## config.mk

```make
export PLATFORM = ihp-sg13g2
export DESIGN_NAME = encrypt_sequencer
export DESIGN_NICKNAME = d
export VERILOG_FILES = /design/src/rtl/encrypt_sequencer.sv
export SDC_FILE = /design/constraint.sdc
export NUM_CORES = 1
export LEC_CHECK = 0
export BUFFER_PORTS_ARGS = -buffer_cell sg13g2_buf_2
export CAP_MARGIN = 15
export CORE_MARGIN = 35
export CORE_UTILIZATION = 36
export CTS_BUF_LIST = sg13g2_buf_8
export CTS_CLUSTER_DIAMETER = 80
export DETAILED_ROUTE_END_ITERATION = 6
export GPL_ROUTABILITY_DRIVEN = 0
export SYNTH_ARGS = -nofsm -noshare
export SYNTH_HDL_FRONTEND = slang
export SYNTH_SLANG_ARGS = --single-unit
```

## constraint.sdc

```tcl
create_clock -name Clk -period 2.2 [get_ports Clk]
set_clock_uncertainty 0.05 [all_clocks]
set_input_delay 0.22 -clock Clk [delete_from_list [all_inputs] [get_ports Clk]]
set_output_delay 0.22 -clock Clk [all_outputs]
set_load 0.02 [all_outputs]
```

## src/rtl/encrypt_sequencer.sv

```systemverilog
// encrypt_sequencer: loads three configuration bytes, then writes a 64-byte
// frame of LFSR-encrypted characters (preamble spaces, message, trailing
// spaces) with a parity bit in bit 7 of each output byte.
module encrypt_sequencer #(
   parameter int MSG_BASE = 0,
   parameter int CFG_BASE = 61,
   parameter int OUT_BASE = 64,
   parameter int MAX_MSG  = 49
) (
   input  logic       Clk,
   input  logic       Reset,
   input  logic       Start,
   output logic       Ack,
   output logic [7:0] mem_addr,
   input  logic [7:0] mem_rd_data,
   output logic       mem_wr_en,
   output logic [7:0] mem_wr_data
);

   localparam logic [7:0] MSG_B = 8'(MSG_BASE);
   localparam logic [7:0] CFG_B = 8'(CFG_BASE);
   localparam logic [7:0] OUT_B = 8'(OUT_BASE);
   localparam logic [6:0] MAX_L = 7'(MAX_MSG);

   typedef enum logic [2:0] {IDLE, LD_PRE, LD_PT, LD_INIT, RD, WR, DONE} state_t;

   state_t     state_q;
   logic [5:0] i_q, pre_q;
   logic [6:0] lfsr_q, taps_q;
   logic       ack_q, wr_en_q;
   logic [7:0] addr_q, wdata_q;

   logic [6:0] char_d, x_d, lfsr_d;
   logic [7:0] wdata_d;

   // Byte index idx falls inside the message window (after the preamble,
   // and not past the longest allowed message).
   function automatic logic in_msg(input logic [5:0] idx, input logic [5:0] pre);
      logic [5:0] k;
      k = idx - pre;
      return (idx >= pre) && ({1'b0, k} < MAX_L);
   endfunction

   // Message address for byte idx; only meaningful when in_msg() holds.
   function automatic logic [7:0] rd_addr(input logic [5:0] idx, input logic [5:0] pre);
      logic [5:0] k;
      k = idx - pre;
      return MSG_B + {2'b00, k};
   endfunction

   // Tap polynomial selected by pt_no; 8 is the only code using bit 3.
   function automatic logic [6:0] tap_of(input logic [3:0] p);
      if (p == 4'd8) return 7'h7B;
      case (p[2:0])
         3'd0:    return 7'h60;
         3'd1:    return 7'h48;
         3'd2:    return 7'h78;
         3'd3:    return 7'h72;
         3'd4:    return 7'h6A;
         3'd5:    return 7'h69;
         3'd6:    return 7'h5C;
         default: return 7'h7E;
      endcase
   endfunction

   // Encrypted byte for the current RD cycle and the LFSR step taken after WR.
   always_comb begin
      char_d  = in_msg(i_q, pre_q) ? mem_rd_data[6:0] : 7'h20;
      x_d     = char_d ^ lfsr_q;
      wdata_d = {^x_d, x_d};
      lfsr_d  = {lfsr_q[5:0], ^(lfsr_q & taps_q)};
   end

   // Sequencer FSM with registered memory-side outputs and Ack.
   always_ff @(posedge Clk) begin
      if (!Reset) begin
         state_q <= IDLE;
         i_q     <= '0;
         pre_q   <= '0;
         lfsr_q  <= 7'h01;
         taps_q  <= 7'h60;
         ack_q   <= 1'b0;
         wr_en_q <= 1'b0;
         addr_q  <= '0;
         wdata_q <= '0;
      end else begin
         wr_en_q <= 1'b0;
         if (Start && (state_q inside {LD_PRE, LD_PT, LD_INIT, RD, WR})) begin
            // Abort: drop back to IDLE, completed writes stay in memory.
            state_q <= IDLE;
         end else begin
            case (state_q)
               IDLE: if (!Start) begin
                  state_q <= LD_PRE;
                  addr_q  <= CFG_B;
               end
               LD_PRE: begin
                  pre_q   <= (mem_rd_data > 8'd63) ? 6'd63 : mem_rd_data[5:0];
                  addr_q  <= CFG_B + 8'd1;
                  state_q <= LD_PT;
               end
               LD_PT: begin
                  taps_q  <= tap_of(mem_rd_data[3:0]);
                  addr_q  <= CFG_B + 8'd2;
                  state_q <= LD_INIT;
               end
               LD_INIT: begin
                  // An all-zero LFSR would lock up, so seed 0 maps to 1.
                  lfsr_q  <= (mem_rd_data[6:0] == 7'h00) ? 7'h01 : mem_rd_data[6:0];
                  i_q     <= '0;
                  addr_q  <= rd_addr(6'd0, pre_q);
                  state_q <= RD;
               end
               RD: begin
                  wdata_q <= wdata_d;
                  addr_q  <= OUT_B + {2'b00, i_q};
                  wr_en_q <= 1'b1;
                  state_q <= WR;
               end
               WR: begin
                  lfsr_q <= lfsr_d;
                  if (i_q == 6'd63) begin
                     addr_q  <= '0;
                     state_q <= DONE;
                  end else begin
                     i_q     <= i_q + 6'd1;
                     addr_q  <= rd_addr(i_q + 6'd1, pre_q);
                     state_q <= RD;
                  end
               end
               DONE: begin
                  if (Start) begin
                     ack_q   <= 1'b0;
                     state_q <= IDLE;
                  end else begin
                     ack_q   <= 1'b1;
                  end
               end
               default: state_q <= IDLE;
            endcase
         end
      end
   end

   assign Ack         = ack_q;
   assign mem_addr    = addr_q;
   assign mem_wr_en   = wr_en_q;
   assign mem_wr_data = wdata_q;

endmodule

```

==> results.toml, run 1 <==
[timing]
whs_ps = 254.7
period_share_pct = 77.40
fanout_violations = 0
finalCriticalPeriod_ps = 1703
fin_ws_ps = 497.2
rsz0062_at_grt = "false"
slew_violations = 0
worst-slew-pin-transition_ps = 415.1
slew_headroom_pct = 83.44
max_freq_mhz = 587.3
final-setup-viol-count = 0
hold_viol_final = 0
final.setup.tns_ps = 0

[cells_and_area]
drive_gt1_share_pct = 9.284
diodes = 0
area_growth_pct = 6.663
design_area_mm2 = 0.006623
nets = 527

[floorplanning]
start_util_pct = 36.87
core_mm2 = 0.01684
die_w_um = 201.3
die_h_um = 201.3
dieArea_mm2 = 0.04053
taps = 0
rows = 34
io_pins = 29

[run]
maxCapViolCount = 0

[worst_setup_path]
crit_cells = 8
crit_fanout = 8
worst_setup_path_start_kind = "flop"
r2r-start = "pre_q[1]"
criticalPathCategory = "flop to flop"
slowest_delay_ps = 280
cp.arrival_ps = 1710
worstPathCellList = "or3_1 > buf_1 > o21ai_1 > a221oi_1 > a22oi_1 > and4_1 > nor3_1 > a21oi_1"
worstSetupStartpoint = "pre_q[1]"
cpLargestDelayFamily = "compound AO/OA/AOI/OAI gates"
crit_end = "mem_addr[5]"
path_buf_inv = 1
r2r_end = "mem_addr[5]"
cp_slowest_cell = "dfrbpq_1"
crit_required_ps = 2210
regToRegSetupSlack_ps = 500
cp-end-kind = "flop"
reg2reg_depth = 8

[detailed_routing]
drt_first_pass_iters = 4
drc = 0
wl_um = 12600
final_antenna_net_count = 0
via_per_inst = 6.085
wl_per_cell_um = 24.37
drt_iter0_drc = 147
vias = 3146

[cts]
cts_resized = 0
postCtsSetupRepairBufs = 0
clkSinkCount = 45
cts_buffers = 9
cts_hold_buffers = 0
htree_num_levels = 3
cts_buffer_depth = 2
cts_tree = "done"
clock-root-buffer = "buf_8"
clock_latency_ps = 180
path_clk_slew_ps = 30

[synthesis]
ys_ff_latch = 45
synth_area_leaders = "dfrbpq_1, o21ai_1, xnor2_1"
yosysWarnings = 1
synth_commonest_cells = "nor2_1, o21ai_1, dfrbpq_1"
synthCells = 457
synth.distinct_cells = 39
netlist_area_mm2 = 0.006209
synth_top_area_share_pct = 35.51
synth_area_per_cell_um2 = 13.59
synth.largest_area_cell = "dfrbpq_1"
ys.flop_type = "dfrbpq_1"
ys_seq_area_share_pct = 35.51

[global_route]
grt_max_degree = 9
grt_pass1_vias = 3026
grt_pass1_wl_um = 19420
grt_usage_pct = 4.227
antenna_found_initial = 0
grt_overflow_total = 0

[pwr]
cellLeakagePower_nw = 660.8
power_w = 0.001808
ir_drop_mv = 3.814
powerDensity_mw_per_mm2 = 273.0

[placement]
hpwl_um = 10080
post-place-ws_ps = 508.2
place_area_mm2 = 0.006394
portBuffers = 27

[outcome]
outcome = "completed"

[hold_path]
hold_path.class = "flop to flop"
==> layout by cell type, fill, tap and decap left out, types with 2 or more instances in the layout <==
cell type and instances:
nor2b_1 11, tiehi 45, o21ai_1 48, nand4_1 9, a21oi_2 3, xnor2_1 26
buf_1 28, nor2_1 48, or3_1 3, nand3_1 20, and4_1 2, xor2_1 3
inv_1 26, buf_8 9, and2_1 7, a221oi_1 4, nand2_1 37, a21o_1 8
nand2_2 2, dfrbpq_1 45, nor3_1 26, a22oi_1 16, and3_1 4, mux2_1 2
nor4_1 8, nor2b_2 2, a21oi_1 33, nand2b_1 7, buf_2 27
==> where the power goes <==
| part | switching (W) | internal (W) |
|---|---|---|
| registers | 0.0000125 | 0.00112 |
| logic | 0.000102 | 0.0000519 |
| clock network | 0.000214 | 0.000305 |
==> cell type report <==
class / count / area (µm²)
Fill cell: 1093 / 10220
Clock buffer: 9 / 212.3
Tie cell: 46 / 333.8
Clock inverter: 3 / 16.33
Multi-Input combinational cell: 336 / 3282
Sequential cell: 45 / 2205
Timing Repair Buffer: 55 / 448.2
Inverter: 23 / 125.2
==> metal layers <==
layer | GRT usage, % | vias up | wire, µm
Metal5 | 0 | - | 0
Metal4 | 0.02194 | 0 | 672
Metal3 | 7.235 | 86 | 5989
Metal2 | 9.917 | 1401 | 5939
Metal1 | - | 1659 | -
==> per-stage QoR <==
stage,utilization [%],std cells
finish,39.32,517
global route,39.32,517
CTS,39.32,517
detailed placement,37.97,505
global placement,37.97,505
floorplan,-,501
==> state kept, by name, summed over array words and instances, names as in the netlist <==
| signal | cells |
|---|---|
| state_q | 3 |
| mem_wr_data | 8 |
| mem_addr | 7 |
| pre_q | 6 |
| mem_wr_en | 1 |
| i_q | 6 |
| taps_q | 6 |
| lfsr_q | 7 |
| Ack | 1 |
==> kinds of logic after synthesis <==
group | after synthesis | synth area share (%)
flops | 45 | 35.51
xor+xnor | 29 | 6.780
other cells | 2 | 0.2338
mux | 2 | 0.5845
simple gates | 193 | 27.59
buf+inv | 74 | 11.40
compound gates | 112 | 17.91
==> worst reg2reg max path, stage delays in order, from the launching register on <==
cell and delay, ps:
dfrbpq_1 280, or3_1 150, buf_1 170, o21ai_1 90
a221oi_1 280, a22oi_1 200, and4_1 140, nor3_1 140
a21oi_1 90
==> worst min-delay path by stage <==
stage	start	to	slack, ps	depth (start not counted)
after global routing	mem_rd_data[1]	taps_q[0]	250	4
final	taps_q[0]	taps_q[0]	250	2
after CTS	mem_rd_data[1]	taps_q[0]	240	4
after floorplan	taps_q[0]	taps_q[0]	230	2
after global placement	taps_q[2]	taps_q[2]	250	2
after detailed placement	taps_q[0]	taps_q[0]	250	2
Power figures use the tool's default switching activity.
==> inputs of run 2 (changes only) <==
- clock period: 2.2 -> 1.74 ns (I/O delays scaled with it)
==> results.toml, run 2 (synthesis gave the netlist of run 1 again) <==
[detailed_routing]
wl_um = 12830
via_per_inst = 6.132
vias = 3201
drt_iter0_drc = 172
drt_first_pass_iters = 4
wl_metal3_um = 6257
wl_per_cell_um = 24.58
wl_metal4_um = 462
final_antenna_net_count = 0
metal2_length_um = 6112
drc = 0

[timing]
max_freq_mhz = 635.7
rsz0062_at_grt = "false"
fin_ws_ps = 167.0
period_share_pct = 90.40
slew_headroom_pct = 88.38
hold_viol_final = 0
final-setup-viol-count = 0
whs_ps = 212.5
slew_violations = 0
worst-slew-pin-transition_ps = 291.4
finalCriticalPeriod_ps = 1573
fanout_violations = 0
final.setup.tns_ps = 0

[floorplanning]
taps = 0
rows = 34
dieArea_mm2 = 0.04053
core_mm2 = 0.01684
die_w_um = 201.3
io_pins = 29
start_util_pct = 36.87
die_h_um = 201.3

[cells_and_area]
fillers = 1131
nets = 532
diodes = 0
multi_input_area_mm2 = 0.003282
design_area_mm2 = 0.006666
area_growth_pct = 7.364
final_cell_mix = "nor2_1, o21ai_1, dfrbpq_1, tiehi, nand2_1"
drive_gt1_share_pct = 9.387
largest_reg_flops = 8
seq_area_mm2 = 0.002205

[global_route]
grt_overflow_total = 0
grt_max_degree = 9
grt_pass1_wl_um = 20300
antenna_found_initial = 0
grt_pass1_vias = 3184
grt_usage_pct = 4.348

[cts]
cts_hold_buffers = 0
clock-root-buffer = "buf_8"
clkSinkCount = 45
cts_resized = 0
cts_buffer_depth = 2
cts_buffers = 9
cts_tree = "done"
htree_num_levels = 3
path_clk_slew_ps = 30
postCtsSetupRepairBufs = 0
clock_latency_ps = 180

[placement]
post-place-ws_ps = 170.3
place_area_mm2 = 0.006423
portBuffers = 27
hpwl_um = 10250

[pwr]
ir_drop_mv = 4.947
powerDensity_mw_per_mm2 = 345.6
cellLeakagePower_nw = 647.8

[worst_setup_path]
worst_setup_path_start_kind = "flop"
crit_required_ps = 1750
cp-end-kind = "flop"
crit_fanout = 8
criticalPathCategory = "flop to flop"
cp.arrival_ps = 1580

[outcome]
outcome = "completed"

[hold_path]
hold_path.class = "input pin to flop"

[run]
maxCapViolCount = 0
==> run 2: power breakdown <==
part	internal, W	total (W)	switching [W]
sequential	0.00142	0.00143	0.0000159
combinational	0.0000701	0.000203	0.000133
clock	0.000385	0.000667	0.000281
total	0.00187	0.00230	0.000429
==> run 2: path summary, 6_finish.rpt <==
check | from | to | slack (ps) | cells after the start
worst min-delay path | mem_rd_data[2] | taps_q[3] | 210 | 3
worst min register to register | taps_q[2] | taps_q[2] | 260 | 2
worst max-delay path | i_q[0] | mem_wr_data[7] | 170 | 8
worst max register to register | i_q[0] | mem_wr_data[7] | 170 | 8
==> run 2: cell type report <==
cell class	instances	share of cell area, %
tie	46	5.008
clock inverter	3	0.2450
inverter	23	1.878
timing repair buffer	60	7.376
multi-input combinational	336	49.24
sequential	45	33.07
clock buffer	9	3.185
==> run 2: layer usage <==
metal / GRT usage (%) / part of all wire, %
Metal5: 0 / 0
Metal4: 0.04388 / 3.6
Metal3: 7.546 / 49
Metal2: 10.05 / 48
==> run 2: critical path, cell delays in order (launching register included) <==
cell and delay (ps):
dfrbpq_1 180, buf_1 150, nand2b_1 130, a21o_1 130, a21oi_2 70, o21ai_1 150
and4_1 320, nor4_2 90, or4_1 200
==> run 2: through the flow <==
step	std cells	util [%]	total power [W]
finish	522	39.58	0.002304
global route	522	39.58	0.002391
CTS	521	39.50	0.002320
detailed placement	509	38.14	0.001642
global placement	509	38.14	0.001640
floorplan	501	-	0.001604
==> inputs of run 3 (changes only) <==
- CELL_PAD_IN_SITES_DETAIL_PLACEMENT: not set -> 0
- CELL_PAD_IN_SITES_GLOBAL_PLACEMENT: not set -> 1
- PLACE_DENSITY_LB_ADDON: not set -> 0.1
==> results.toml, run 3 (synthesis gave the netlist of run 1 again) <==
[detailed_routing]
wl_metal3_um = 6078
drt_iter0_drc = 120
wl_per_cell_um = 26.45
via_per_inst = 5.960
wl_metal4_um = 336
metal2_length_um = 7443
drt_first_pass_iters = 4
vias = 3123
final_antenna_net_count = 0
wl_um = 13860
drc = 0

[cts]
postCtsSetupRepairBufs = 0
cts_hold_buffers = 0
path_clk_slew_ps = 30
cts_buffer_depth = 2
clock_latency_ps = 180
cts_buffers = 9
cts_resized = 0
cts_tree = "done"
clkSinkCount = 45
clock-root-buffer = "buf_8"
htree_num_levels = 3

[cells_and_area]
final_cell_mix = "nor2_1, o21ai_1, dfrbpq_1, tiehi, nand2_1"
fillers = 1114
largest_reg_flops = 8
nets = 534
seq_area_mm2 = 0.002205
area_growth_pct = 7.510
drive_gt1_share_pct = 9.351
diodes = 0
multi_input_area_mm2 = 0.003282

[timing]
final.setup.tns_ps = 0
hold_viol_final = 0
period_share_pct = 92.93
finalCriticalPeriod_ps = 1617
fanout_violations = 0
rsz0062_at_grt = "false"
slew_violations = 0
max_freq_mhz = 618.5
worst-slew-pin-transition_ps = 330.0
whs_ps = 175.2
final-setup-viol-count = 0
slew_headroom_pct = 86.84

[placement]
portBuffers = 27
hpwl_um = 11020

[pwr]
power_frac_comb_pct = 8.7
switching_power_w = 0.0004547
power_w = 0.002328
ir_drop_mv = 3.661
cellLeakagePower_nw = 650.6
p_int_w = 0.001872
powerDensity_mw_per_mm2 = 348.7
clkPwrFrac_pct = 29.6
switching_share_pct = 19.54
p_seq_share_pct = 61.6

[floorplanning]
rows = 34
core_mm2 = 0.01684
start_util_pct = 36.87
die_w_um = 201.3
dieArea_mm2 = 0.04053
io_pins = 29
die_h_um = 201.3
taps = 0

[outcome]
outcome = "completed"

[worst_setup_path]
reg2reg_depth = 9
criticalPathCategory = "flop to flop"
slowest_delay_ps = 330
cp_slowest_cell = "nand4_1"
regToRegSetupSlack_ps = 120
worstSetupStartpoint = "i_q[0]"
worst_setup_path_start_kind = "flop"
r2r_end = "mem_wr_data[2]"
cp.arrival_ps = 1610
cp-end-kind = "flop"
crit_required_ps = 1740
path_buf_inv = 2
crit_fanout = 8
r2r-start = "i_q[0]"
worstPathCellList = "buf_1 > nand2b_1 > a21o_1 > a21oi_2 > o21ai_1 > nand4_1 > buf_1 > nand4_1 > nand3_1"
cpLargestDelayFamily = "simple AND/OR/NAND/NOR gates"

[global_route]
grt_overflow_total = 0
grt_usage_pct = 4.634
grt_pass1_wl_um = 21120
grt_pass1_vias = 3087
antenna_found_initial = 0
grt_max_degree = 9

[hold_path]
hold-path-endpoint = "Ack"
hold_path.class = "input pin to flop"
hold_start = "Reset"
whs_path_depth = 3

[run]
maxCapViolCount = 0
run 3: cell count changes in the layout (fill, tap and decap cells not counted), sizes merged:
cell | before | now
buf | 69 | 71
run 3: stage by stage:
step | std cells | instance area, µm² | utilization (%) | setup WS [ps]
2_1_floorplan | 501 | 6528 | - | 384.9
3_3_place_gp | 512 | 6447 | 38.28 | 157.2
3_5_place_dp | 512 | 6447 | 38.28 | 126.4
4_1_cts | 524 | 6675 | 39.64 | 116.2
5_1_grt | 524 | 6675 | 39.64 | 5.053
6_report | 524 | 6675 | 39.64 | 123.1
run 3: layout make-up:
class                           count  share of cell area [%]
Sequential cell                    45                   33.03
Clock inverter                      3                  0.2446
Timing Repair Buffer               62                   7.502
Tie cell                           46                   5.001
Inverter                           23                   1.876
Multi-Input combinational cell    336                   49.17
Clock buffer                        9                   3.180
run 3: worst max path at each step:
| stage | endpoint | slack, ps | cells past startpoint |
|---|---|---|---|
| global route | mem_wr_data[2] | 5 | 9 |
| detailed placement | mem_wr_data[2] | 130 | 9 |
| global placement | mem_wr_data[2] | 160 | 9 |
| floorplan | mem_wr_data[7] | 380 | 9 |
| CTS | mem_wr_data[2] | 120 | 9 |
| finish | mem_wr_data[2] | 120 | 9 |
run 3: per-layer routing:
layer   vias up  share of wire [%]  track usage [%]
Metal4        0                2.4          0.03291
Metal1     1672                  -                -
Metal5        -                  0                0
Metal2     1395                 54            11.56
Metal3       56                 44            7.382
run 3: worst register-to-register path, stage by stage, from the launching register on:
cell and delay (ps):
dfrbpq_1 250, buf_1 110, nand2b_1 90, a21o_1 130, a21oi_2 70, o21ai_1 120, nand4_1 330, buf_1 180
nand4_1 60, nand3_1 80
run 3: power groups by stage:
stage | Clock [W] | Sequential [W] | Combinational [W]
2_1_floorplan | 0 | 0.00144 | 0.000161
3_3_place_gp | 0 | 0.00145 | 0.000203
3_5_place_dp | 0 | 0.00145 | 0.000203
4_1_cts | 0.000713 | 0.00143 | 0.000204
5_1_grt | 0.000756 | 0.00144 | 0.000227
6_report | 0.000690 | 0.00143 | 0.000204
